## config.mk

```make
export PLATFORM = ihp-sg13g2
export DESIGN_NAME = game_flow_ctrl
export DESIGN_NICKNAME = d
export VERILOG_FILES = /design/src/rtl/crossy_pkg.sv /design/src/rtl/btn_debounce.sv /design/src/rtl/game_flow_ctrl.sv
export SDC_FILE = /design/constraint.sdc
export NUM_CORES = 1
export LEC_CHECK = 0
export BUFFER_PORTS_ARGS = -buffer_cell sg13g2_buf_2
export CAP_MARGIN = 30
export CORE_MARGIN = 22
export CORE_UTILIZATION = 63
export DETAILED_ROUTE_END_ITERATION = 8
export GPL_TIMING_DRIVEN = 0
export PLACE_DENSITY = 0.92
export SYNTH_ARGS = -nofsm -noshare
export SYNTH_HDL_FRONTEND = slang
export SYNTH_SLANG_ARGS = --single-unit
export TNS_END_PERCENT = 5
```

## constraint.sdc

```tcl
create_clock -name clk -period 3.1 [get_ports clk]
set_input_delay 0.62 -clock clk [delete_from_list [all_inputs] [get_ports clk]]
set_output_delay 0.62 -clock clk [all_outputs]
set_load 0.02 [all_outputs]
```

## src/rtl/crossy_pkg.sv

```systemverilog
// Shared definitions for the crossy-road game: flow-state encodings, screen/frame
// constants used by the sequencer and the scroller, and the speed-level helper.
package crossy_pkg;

  localparam logic [1:0] ST_IDLE = 2'd0;
  localparam logic [1:0] ST_PLAY = 2'd1;
  localparam logic [1:0] ST_HIT  = 2'd2;
  localparam logic [1:0] ST_OVER = 2'd3;

  localparam int SCREEN_HEIGHT = 480;
  localparam int FRAME_CNT_W   = 6;   // frame counters cover HIT/flash spans up to 63 frames

  // Speed level is the score in whole steps, capped at the fastest level 7.
  function automatic logic [2:0] speed_of(input logic [6:0] score, input int step);
    int lvl;
    lvl = int'(score) / step;
    return (lvl > 7) ? 3'd7 : 3'(lvl);
  endfunction

endpackage

```

## src/rtl/btn_debounce.sv

```systemverilog
// Button conditioning: 2-FF synchronizer, stability counter that flips the debounced
// level, and a one-cycle press pulse coincident with the level's rising edge.
module btn_debounce #(
  parameter int DEBOUNCE_CYC = 250000
) (
  input  logic clk,
  input  logic reset,
  input  logic btn_raw,
  output logic level,
  output logic press
);

  localparam int CNT_W = (DEBOUNCE_CYC > 1) ? $clog2(DEBOUNCE_CYC) : 1;

  logic             sync1;
  logic             sync2;
  logic [CNT_W-1:0] cnt;

  // NOTE: every register here uses <= so all flops sample the pre-edge values; blocking
  // assignments would let sync2 see this cycle's sync1 and collapse the synchronizer.
  always_ff @(posedge clk) begin
    if (reset) begin
      sync1 <= 1'b0;
      sync2 <= 1'b0;
      cnt   <= '0;
      level <= 1'b0;
      press <= 1'b0;
    end else begin
      sync1 <= btn_raw;
      sync2 <= sync1;
      press <= 1'b0;
      if (sync2 == level) begin
        cnt <= '0;
      end else if (cnt == CNT_W'(DEBOUNCE_CYC - 1)) begin
        level <= sync2;
        press <= sync2;
        cnt   <= '0;
      end else begin
        cnt <= cnt + CNT_W'(1);
      end
    end
  end

endmodule

```

## src/rtl/game_flow_ctrl.sv

```systemverilog
// Game sequencer: IDLE/PLAY/HIT/OVER flow, lives, hit flash timing, scroller control
// and registered speed level derived from the score.
module game_flow_ctrl
  import crossy_pkg::*;
#(
  parameter int DEBOUNCE_CYC = 250000,
  parameter int LIVES_INIT   = 3,
  parameter int HIT_FRAMES   = 60,
  parameter int FLASH_FRAMES = 8,
  parameter int LEVEL_STEP   = 10
) (
  input  logic       clk,
  input  logic       reset,
  input  logic       btn_raw,
  input  logic       collision,
  input  logic       frame_start,
  input  logic [6:0] score,
  output logic       scroll_move,
  output logic       scroll_reset,
  output logic [1:0] state,
  output logic [1:0] lives,
  output logic [2:0] speed_level,
  output logic       flash
);

  logic btn_level;
  logic press;

  btn_debounce #(.DEBOUNCE_CYC(DEBOUNCE_CYC)) u_btn (
    .clk    (clk),
    .reset  (reset),
    .btn_raw(btn_raw),
    .level  (btn_level),
    .press  (press)
  );

  logic [FRAME_CNT_W-1:0] frame_cnt, frame_cnt_next;
  logic [FRAME_CNT_W-1:0] flash_cnt, flash_cnt_next;
  logic [1:0]             state_next;
  logic [1:0]             lives_next;
  logic                   flash_next;

  // NOTE: each next-value is defaulted to its current register first, so no path through
  // the case statement leaves a variable unassigned and no latch is inferred.
  always_comb begin
    state_next     = state;
    lives_next     = lives;
    frame_cnt_next = frame_cnt;
    flash_cnt_next = flash_cnt;
    flash_next     = flash;
    case (state)
      ST_IDLE: begin
        if (press) begin
          state_next = ST_PLAY;
          lives_next = 2'(LIVES_INIT);
        end
      end
      ST_PLAY: begin
        // A press in PLAY has no effect, so a coincident collision always wins.
        if (collision) begin
          state_next     = ST_HIT;
          lives_next     = lives - 2'd1;
          frame_cnt_next = '0;
          flash_cnt_next = '0;
          flash_next     = 1'b1;
        end
      end
      ST_HIT: begin
        if (frame_start) begin
          if (frame_cnt == FRAME_CNT_W'(HIT_FRAMES - 1)) begin
            state_next     = (lives == 2'd0) ? ST_OVER : ST_PLAY;
            frame_cnt_next = '0;
            flash_cnt_next = '0;
            flash_next     = 1'b0;
          end else begin
            frame_cnt_next = frame_cnt + FRAME_CNT_W'(1);
            if (flash_cnt == FRAME_CNT_W'(FLASH_FRAMES - 1)) begin
              flash_cnt_next = '0;
              flash_next     = ~flash;
            end else begin
              flash_cnt_next = flash_cnt + FRAME_CNT_W'(1);
            end
          end
        end
      end
      ST_OVER: begin
        if (press) state_next = ST_IDLE;
      end
      default: state_next = ST_IDLE;
    endcase
  end

  // Scroller controls are registered from the next state so they line up with state.
  always_ff @(posedge clk) begin
    if (reset) begin
      state        <= ST_IDLE;
      lives        <= 2'(LIVES_INIT);
      frame_cnt    <= '0;
      flash_cnt    <= '0;
      flash        <= 1'b0;
      scroll_reset <= 1'b1;
      scroll_move  <= 1'b0;
      speed_level  <= 3'd0;
    end else begin
      state        <= state_next;
      lives        <= lives_next;
      frame_cnt    <= frame_cnt_next;
      flash_cnt    <= flash_cnt_next;
      flash        <= flash_next;
      scroll_reset <= (state_next == ST_IDLE);
      scroll_move  <= (state_next == ST_PLAY) && btn_level;
      speed_level  <= speed_of(score, LEVEL_STEP);
    end
  end

endmodule

```

==> qor_table.md, run 1 <==
| Item | This run |
| --- | --- |
| Final ANT Viol Nets | 0 |
| Width of the die | 126.6 um |
| Worst path most repeated cell | sg13g2_buf_2 |
| Area fraction in compound gates after synthesis | 8.098% |
| Overall routing resource usage | 6.136% |
| Count of input and output buffers | 20 |
| Final-report max-slew violation count | 0 |
| Fill cell total of the finished layout | 279 |
| Synth top area share | 50.13% |
| Height of the chip | 126.6 um |
| Largest stage delay on the critical path | 150 ps |
| Post-CTS Setup Bufs | 0 |
| Clock transition at the registers of the reported paths | 50 ps |
| Placeable core area | 0.006516 mm2 |
| FP Rows | 21 |
| Cells after Synth | 261 |
| Hold Path Cell Cnt | 1 |
| Total via count in the routed design | 1952 |
| Hold Crit Start | u_btn.sync1 |
| Maximum clock path buffer count | 2 |
| Root buffer cell | sg13g2_buf_4 |
| Via count of the first global-routing pass | 1925 |
| Final global-route overflow total | 0 |
| Number of tap cells added at floorplan | 0 |
| Crit. End Element | flip-flop |
| Total buffers and inverters traversed by the critical path | 6 |
| Maximum Capacitance Violations | 0 |
| Worst path arrival time | 1640 ps |
| Cell accounting for the most synthesized area | sg13g2_dfrbpq_1 |
| Final number of hold-violating endpoints | 0 |
| Top cells by area, synth | sg13g2_dfrbpq_1 50%, sg13g2_xnor2_1 5.4%, sg13g2_nor3_1 4.6%, sg13g2_a21oi_1 3.8%, sg13g2_nor4_1 3.5% |
| Global-route wire length before repair | 11110 um |
| PwrDens | 204.9 mW/mm2 |
| R2r startpoint | state[0] |
| Pins over their fanout limit | 0 |
| Clock network latency to the later pin of the worst-skew pair | 220 ps |
| WL per Instance | 19.13 um |
| Initial core utilization | 66.00% |
| Slew Limit Headroom | 87.78% |
| Sink of the worst hold path | u_btn.sync2 |
| Nets@finish | 358 |
| Critical path's top delay family | buffers and inverters |
| Multiplexer area fraction after synthesis | 1.688% |
| Ys Warns | 1 |
| Achievable Freq | 651.8 MHz |
| Antenna cell count | 0 |
| Maximum net fanout on the critical path | 8 |
| Peak ir drop on the vdd network | 1.461 mV |
| Starting DRT DRC Count | 120 |
| Unrepaired setup endpoints after global routing | no |
| Number of I/O pins | 22 |
| Area growth from synthesis to layout | 16.88% |
| Mean cell area of the mapped netlist | 16.48 um2 |
| Largest net degree at the start of global routing | 9 |
| Worst path required time | 3200 ps |
| Detailed Place HPWL | 5144 um |
| Worst r2r dst | flash_cnt[0] |
| Fraction of the cycle the final worst path needs | 49.49% |
| TritonCTS clock tree | done |
| Category of the worst setup path launch point | input port |
| Flops & latches, synth | 44 |
| TritonRoute pass-1 iters | 4 |
| Static power due to leakage | 116.1 nW |
| Synthesized-area fraction occupied by xor and xnor cells | 7.089% |
| Ratio of routed vias to standard cells | 5.609 |
| Hold Worst Slack | 267.9 ps |
| Cell count of the worst reg-to-reg path | 10 |
| Post-CTS Hold Fix Bufs | 0 |
| Antenna violations before repair | 0 |
| Combinational family with the most area after synthesis | simple AND/OR/NAND/NOR gates |
| Sequential fraction of the synthesis area | 50.13% |
| Post-synthesis instance area | 0.004300 mm2 |
| Register-to-register setup slack | 1620 ps |
| Clock net sink count | 44 |
| Simple-gate share of the synthesized area | 27.55% |
| Fraction of layout cells with a size suffix above 1 | 11.21% |
| Class of the most critical hold timing path | reg2reg |
| Actual transition at the worst max-transition pin | 306.4 ps |
| Worst Path Class, Setup | in2reg |
| Post-route clock skew | 5.332 ps |
| Number of gates resized after cts | 0 |
| Number of CTS-inserted buffers | 9 |
| Result of the run | completed |
| Critical path's slowest cell | sg13g2_buf_1 |
| Sequence of cells on the critical path | buf_2, nand3b_1, buf_2, buf_1, and2_1, buf_2, o21ai_1, buf_2, buf_1, nor2_1 |
| Number of design rule violations left after detail routing | 0 |
| Total negative setup slack | 0 ps |
| Die Outline Area | 0.01603 mm2 |
| Endpoints failing setup | 0 |
| Distinct cells, synth | 31 |
| H-tree lvl count | 3 |
| Min cycle time layout | 1534 ps |
| Final estimated routing congestion in global placement | 0.4731 |
| Wirelength, routed | 6657 um |
| Critical path depth | 10 |
==> synth_stat cells (all sizes together) <==
cell type,n
o21ai,8
a221oi,2
inv,21
a22oi,4
or4,2
tiehi,1
nor4,15
or2,4
nor3,22
and4,4
nor2,17
nor2b,8
xnor2,16
and3,3
nand3,9
a21oi,19
mux2,4
nand3b,6
nand2b,4
or3,1
nand4,9
nand2,13
xor2,5
and2,6
dfrbpq,44
a21o,2
buf,12
==> final cells by class <==
type                       count  area [um2]  share of cell area, %
tie                           44       319.3                  6.354
clock buffer                   9       130.6                  2.599
clock inverter                 4       21.77                 0.4332
buffer                        12       112.5                  2.238
multi-input combinational    183        1911                  38.01
sequential                    44        2156                  42.89
timing repair buffer          31       261.3                  5.199
inverter                      21       114.3                  2.274
==> metrics by stage <==
| step | util, % | std cells | setup WS (ps) | power, mW | cell area (um2) |
|---|---|---|---|---|---|
| finish | 77.14 | 348 | 1566 | 1.030 | 5026 |
| global route | 77.14 | 348 | 1505 | 1.063 | 5026 |
| CTS | 77.14 | 348 | 1580 | 1.036 | 5026 |
| detailed placement | 74.80 | 335 | 1355 | 0.8063 | 4873 |
| global placement | 73.57 | 324 | 1584 | 0.8045 | 4794 |
| floorplan | - | 304 | 1760 | 0.7926 | 4612 |
==> cell families (layout without fill, tap and decap cells) <==
group	count (synthesis)	after routing
simple gates	123	123
flops	44	44
compound gates	35	35
buf+inv	33	77
mux	4	4
other cells	1	44
xor+xnor	21	21
==> sequential cells by signal (all words and copies together) (netlist names), 2 cells and up <==
register	cells
u_btn.cnt	18
speed_level	3
state	2
flash_cnt	6
lives	2
frame_cnt	6
==> report_power, final <==
group	switching (mW)	internal, mW
logic	0.0212	0.0111
registers	0.000906	0.764
clock network	0.122	0.111
==> worst max-delay path by stage <==
stage	start	to	slack [ps]
finish	frame_start	frame_cnt[2]	1570
global placement	reset	u_btn.cnt[14]	1580
detailed placement	frame_start	frame_cnt[2]	1350
floorplan	frame_start	flash_cnt[3]	1760
global route	state[0]	flash_cnt[0]	1510
CTS	frame_start	frame_cnt[2]	1580
==> cells in the final DEF (no fill, tap or decap), types with 8 or more instances in the layout <==
| cell type | netlist | routed |
|---|---|---|
| sg13g2_nand4_1 | 9 | 9 |
| sg13g2_inv_1 | 21 | 25 |
| sg13g2_nand3_1 | 9 | 9 |
| sg13g2_nand2_1 | 13 | 13 |
| sg13g2_tiehi | 1 | 44 |
| sg13g2_buf_2 | 6 | 26 |
| sg13g2_nor2_1 | 17 | 17 |
| sg13g2_nor4_1 | 14 | 14 |
| sg13g2_buf_1 | 4 | 15 |
| sg13g2_o21ai_1 | 8 | 8 |
| sg13g2_nor2b_1 | 8 | 8 |
| sg13g2_dfrbpq_1 | 44 | 44 |
| sg13g2_nor3_1 | 22 | 22 |
| sg13g2_xnor2_1 | 16 | 16 |
| sg13g2_buf_4 | 2 | 11 |
| sg13g2_a21oi_1 | 18 | 18 |
==> layer usage <==
layer	up-vias	GRT usage (%)	routed length [um]
Metal5	-	0	0
Metal1	1079	-	-
Metal2	820	17.54	3878
Metal3	53	8.115	2470
Metal4	0	0.1484	309
(Power assumes the default switching activity.)
==> inputs of run 2 (changes only) <==
--- a/config.mk
+++ b/config.mk
@@ -8,10 +8,10 @@
 export BUFFER_PORTS_ARGS = -buffer_cell sg13g2_buf_2
 export CAP_MARGIN = 30
 export CORE_MARGIN = 22
-export CORE_UTILIZATION = 63
+export CORE_UTILIZATION = 59
 export DETAILED_ROUTE_END_ITERATION = 8
 export GPL_TIMING_DRIVEN = 0
-export PLACE_DENSITY = 0.92
+export PLACE_DENSITY = 0.87
 export SYNTH_ARGS = -nofsm -noshare
 export SYNTH_HDL_FRONTEND = slang
 export SYNTH_SLANG_ARGS = --single-unit
==> constraint.sdc (replaced) <==
create_clock -name clk -period 1.5 [get_ports clk]
set_input_delay 0.3 -clock clk [delete_from_list [all_inputs] [get_ports clk]]
set_output_delay 0.3 -clock clk [all_outputs]
set_load 0.02 [all_outputs]
==> run 2 against run 1 <==
  * Utilization decreased by 5.9 points
  * Via count increased by 3.7%
  * Cell area increased by 0.11%
  * Worst setup slack got worse by 1400 ps
  * Critical endpoint is now flash_cnt[0]
  * Clock-buffer cell count unchanged
==> qor_table.md, run 2 (same netlist as run 1, synthesis figures left out) <==
| Item | This run |
| --- | --- |
| Result of the run | completed |
| Global-route wire length before repair | 11420 um |
| Setup WS post-layout | 119.2 ps |
| Final global-route overflow total | 0 |
| Largest register by flop count | u_btn.cnt |
| Height of the chip | 129.4 um |
| Final-report max-slew violation count | 0 |
| Top layer reached by signal wires | Metal4 |
| Total via count in the routed design | 2025 |
| Number of I/O pins | 22 |
| Ratio of routed vias to standard cells | 5.819 |
| Maximum Capacitance Violations | 0 |
| Wirelength, routed | 6975 um |
| Hold Worst Slack | 231.1 ps |
| Root buffer cell | sg13g2_buf_4 |
| Overall routing resource usage | 6.067% |
| Category of the worst setup path launch point | flip-flop |
| Number of tap cells added at floorplan | 0 |
| Final design area excluding fillers | 0.005031 mm2 |
| FP Rows | 22 |
| Class of the most critical hold timing path | in2reg |
| Largest stage delay on the critical path | 210 ps |
| TritonCTS clock tree | done |
| Worst Path Class, Setup | reg2reg |
| Min cycle time layout | 1381 ps |
| Initial core utilization | 60.86% |
| Number of CTS-inserted buffers | 9 |
| Width of the die | 129.4 um |
| Achievable Freq | 724.2 MHz |
| Slew Limit Headroom | 88.40% |
| Worst path most repeated cell | sg13g2_buf_2 |
| Starting DRT DRC Count | 124 |
| Endpoints failing setup | 0 |
| Peak ir drop on the vdd network | 4.979 mV |
| Pins over their fanout limit | 0 |
| Worst path arrival time | 1470 ps |
| Number of design rule violations left after detail routing | 0 |
| Static power due to leakage | 148.3 nW |
| Area growth from synthesis to layout | 17.00% |
| Detailed Place HPWL | 5346 um |
| Unrepaired setup endpoints after global routing | no |
| Inst Count DP | 335 |
| Final ANT Viol Nets | 0 |
| Post-CTS Hold Fix Bufs | 0 |
| WL per Instance | 20.04 um |
| Non-filler instance count after layout | 348 |
| Number of gates resized after cts | 1 |
| Final estimated routing congestion in global placement | 0.4531 |
| Total negative setup slack | 0 ps |
| Via count of the first global-routing pass | 1964 |
| Sequence of cells on the critical path | buf_2, nand3b_1, buf_2, buf_2, and2_1, buf_2, o21ai_1, buf_2, buf_2, nor3_1 |
| Clock transition at the registers of the reported paths | 50 ps |
| Highest-count cells in the layout ignoring fill and taps | 44 x sg13g2_dfrbpq_1, 44 x sg13g2_tiehi, 29 x sg13g2_buf_2 |
| Crit. End Element | flip-flop |
| Maximum clock path buffer count | 2 |
| Clock network latency to the later pin of the worst-skew pair | 230 ps |
| Util after Layout | 71.21% |
| Final number of hold-violating endpoints | 0 |
| Total power of the final layout | 2.145 mW |
| Fraction of layout cells with a size suffix above 1 | 12.07% |
| WL Metal2 | 4106 um |
| Count of input and output buffers | 20 |
| Maximum net fanout on the critical path | 8 |
| Largest net degree at the start of global routing | 9 |
| Area after DPL | 0.004873 mm2 |
| Critical path's slowest cell | sg13g2_dfrbpq_1 |
| Post-route clock skew | 8.804 ps |
| DR WL Metal4 | 260 um |
| Placeable core area | 0.007065 mm2 |
| Fill cell total of the finished layout | 330 |
| Nets@finish | 358 |
| Clock net sink count | 44 |
| TritonRoute pass-1 iters | 4 |
| Antenna cell count | 0 |
| Actual transition at the worst max-transition pin | 290.8 ps |
| Flip-flop count of the largest register after layout | 18 |
| Die Outline Area | 0.01674 mm2 |
| H-tree lvl count | 3 |
| Worst path required time | 1590 ps |
| PwrDens | 426.2 mW/mm2 |
| Registers with the most flip-flops | u_btn.cnt: 18 flops, flash_cnt: 6 flops, frame_cnt: 6 flops |
| Antenna violations before repair | 0 |
| Fraction of the cycle the final worst path needs | 92.05% |
| Post-Place Worst Slack | -36.69 ps |
| Detail Route Metal3 WL | 2609 um |
| Post-CTS Setup Bufs | 0 |
run 2: changes by cell type in the layout (fill, tap and decap cells not counted):
cell / delta
sg13g2_buf_1: -3
sg13g2_buf_2: +3
run 2: report_power, final:
part / switching, mW / internal, mW
sequential: 0.00219 / 1.58
clock: 0.267 / 0.229
combinational: 0.0447 / 0.0232
total: 0.314 / 1.83
run 2: worst paths after layout:
check                      end  slack, ps  cells after the start        start
setup / recovery  flash_cnt[0]        120                     10     state[0]
hold reg to reg    u_btn.sync2        260                      1  u_btn.sync1
hold / removal     u_btn.sync1        230                      2      btn_raw
setup reg to reg  flash_cnt[0]        120                     10     state[0]
run 2: layout make-up:
class	instances	area (um2)	area share, %
clock buffer	9	130.6	2.596
timing repair buffer	31	266.7	5.301
clock inverter	4	21.77	0.4327
multi-input combinational	183	1911	37.97
sequential	44	2156	42.84
buffer	12	112.5	2.236
inverter	21	114.3	2.272
tie	44	319.3	6.347
run 2: layer usage:
layer,up-vias,global-route usage [%]
Metal1,1070,-
Metal2,899,17.62
Metal3,56,7.906
Metal4,0,0
Metal5,-,0
run 2: worst max-delay path: cells and delay by family, from the launching register on:
kind,cells,cell delay (ps)
buffers and inverters,6,650
and+or+nand+nor,3,320
DFF,1,210
AOI/OAI and AO/OA,1,80
==> inputs of run 3 (changes only) <==
--- a/config.mk
+++ b/config.mk
@@ -11,6 +11,7 @@
 export CORE_UTILIZATION = 59
 export DETAILED_ROUTE_END_ITERATION = 8
 export GPL_TIMING_DRIVEN = 0
+export MAX_ROUTING_LAYER = Metal4
 export PLACE_DENSITY = 0.87
 export SYNTH_ARGS = -nofsm -noshare
 export SYNTH_HDL_FRONTEND = slang
==> run 3 against run 2 <==
  * Non-clock buffer count unchanged
  * Total power is essentially flat
  * Sequential share of layout area stayed put
  * Sequential power barely moved
  * Global-route usage up 2.4 points
  * Highest routed layer unchanged
  * Clock power barely moved
  * Largest power group unchanged
==> qor_table.md, run 3 (same netlist as run 1, synthesis figures left out) <==
| Item | This run |
| --- | --- |
| Highest-count cells in the layout ignoring fill and taps | 44 x sg13g2_dfrbpq_1, 44 x sg13g2_tiehi, 29 x sg13g2_buf_2 |
| Root buffer cell | sg13g2_buf_4 |
| Crit. End Element | flip-flop |
| Metal3 global-route usage | 7.884% |
| Nets@finish | 358 |
| Final-report max-slew violation count | 0 |
| Clock transition at the registers of the reported paths | 40 ps |
| Result of the run | completed |
| Maximum net fanout on the critical path | 8 |
| Final estimated routing congestion in global placement | 0.5532 |
| Count of input and output buffers | 20 |
| WL per Instance | 20.19 um |
| Global Route Metal2 Usage | 17.68% |
| Post-Place Worst Slack | -36.69 ps |
| Category of the worst setup path launch point | flip-flop |
| Final number of hold-violating endpoints | 0 |
| Global-route wire length before repair | 11460 um |
| Worst Path Class, Setup | reg2reg |
| PwrDens | 426.2 mW/mm2 |
| Gr busiest metal | Metal2 |
| Placeable core area | 0.007065 mm2 |
| Fraction of the cycle the final worst path needs | 92.04% |
| Area growth from synthesis to layout | 17.00% |
| Overall routing resource usage | 8.460% |
| Achievable Freq | 724.4 MHz |
| Static power due to leakage | 148.3 nW |
| Antenna violations before repair | 0 |
| Via count of the first global-routing pass | 1979 |
| H-tree lvl count | 3 |
| Width of the die | 129.4 um |
| Sequential Power Share | 73.7% |
| Setup WS post-layout | 119.5 ps |
| Antenna cell count | 0 |
| Switching component of the power | 0.3136 mW |
| FP Rows | 22 |
| Peak ir drop on the vdd network | 4.979 mV |
| Unrepaired setup endpoints after global routing | no |
| Pins over their fanout limit | 0 |
| Wirelength, routed | 7027 um |
| Final global-route overflow total | 0 |
| Final ANT Viol Nets | 0 |
| Ratio of routed vias to standard cells | 5.830 |
| Fraction of layout cells with a size suffix above 1 | 12.07% |
| Number of I/O pins | 22 |
| Flip-flop count of the largest register after layout | 18 |
| Total via count in the routed design | 2029 |
| Net switching fraction of the power | 14.62% |
| Class of the most critical hold timing path | in2reg |
| TritonCTS clock tree | done |
| Number of design rule violations left after detail routing | 0 |
| Clk network pwr share | 23.1% |
| Largest net degree at the start of global routing | 9 |
| Initial core utilization | 60.86% |
| Post-CTS Hold Fix Bufs | 0 |
| Logic gate share of total power | 3.2% |
| Maximum Capacitance Violations | 0 |
| Internal | 1.831 mW |
| Actual transition at the worst max-transition pin | 282.7 ps |
| Fill cell total of the finished layout | 330 |
| Starting DRT DRC Count | 161 |
| Detailed Place HPWL | 5346 um |
| Slew Limit Headroom | 88.73% |
| Height of the chip | 129.4 um |
| Clock network latency to the later pin of the worst-skew pair | 220 ps |
| Util after Layout | 71.21% |
| Registers with the most flip-flops | u_btn.cnt: 18 flops, flash_cnt: 6 flops, frame_cnt: 6 flops |
| Sequential standard cell area | 0.002156 mm2 |
| Register-to-register setup slack | 120 ps |
| Clock net sink count | 44 |
| Area of the multi-input gates | 0.001911 mm2 |
| Metal4 global-route usage | 0% |
| Maximum clock path buffer count | 2 |
| Worst path arrival time | 1450 ps |
| TritonRoute pass-1 iters | 4 |
| Number of CTS-inserted buffers | 9 |
| Number of tap cells added at floorplan | 0 |
| Min cycle time layout | 1381 ps |
| Largest register by flop count | u_btn.cnt |
| Endpoints failing setup | 0 |
| Worst path required time | 1570 ps |
| Post-route clock skew | 8.230 ps |
| Die Outline Area | 0.01674 mm2 |
==> run 3: final timing paths <==
kind                start       endpoint  cells past startpoint
min reg2reg   u_btn.sync1    u_btn.sync2                      1
min               btn_raw    u_btn.sync1                      2
max reg2reg  u_btn.cnt[1]  u_btn.cnt[17]                      6
max          u_btn.cnt[1]  u_btn.cnt[17]                      6
==> run 3: power by group through the flow <==
stage	clock network (mW)	logic, mW	registers [mW]
2_1_floorplan	0	0.0330	1.60
3_3_place_gp	0	0.0616	1.60
3_5_place_dp	0	0.0649	1.60
4_1_cts	0.510	0.0651	1.58
5_1_grt	0.555	0.0761	1.58
6_report	0.496	0.0680	1.58
==> run 3: per-stage QoR <==
step | total power [mW] | setup TNS [ps] | hold WS, ps | cell area [um2] | instances
after floorplan | 1.638 | 0 | 246.4 | 4612 | 304
after global placement | 1.663 | 0 | 255.6 | 4794 | 324
after detailed placement | 1.667 | -40.71 | 254.5 | 4873 | 335
after CTS | 2.156 | 0 | 222.0 | 5028 | 348
after global routing | 2.209 | 0 | 207.6 | 5031 | 348
final | 2.144 | 0 | 231.7 | 5031 | 348
==> run 3: critical path: stages (launching register included) <==
cell	delay, ps
sg13g2_dfrbpq_1	240
sg13g2_nand4_1	120
sg13g2_buf_1	100
sg13g2_buf_1	150
sg13g2_nor4_2	250
sg13g2_mux2_1	220
sg13g2_nor4_1	140
==> run 3: layout make-up <==
class / count / area share, %
Buffer: 12 / 2.236
Tie cell: 44 / 6.347
Clock buffer: 9 / 2.596
Sequential cell: 44 / 42.84
Clock inverter: 4 / 0.4327
Timing Repair Buffer: 31 / 5.301
Inverter: 21 / 2.272
Multi-Input combinational cell: 183 / 37.97
==> run 3: repair_timing <==
action,CTS,global route
gates cloned,0,0
resized for setup,1,2
setup endpoints to repair,3,8
setup buffers,0,0
==> run 3: metal layers <==
metal / vias to the layer above / wire length, um
Metal1: 1073 / -
Metal2: 902 / 4217
Metal3: 54 / 2623
Metal4: 0 / 186
Metal5: - / 0
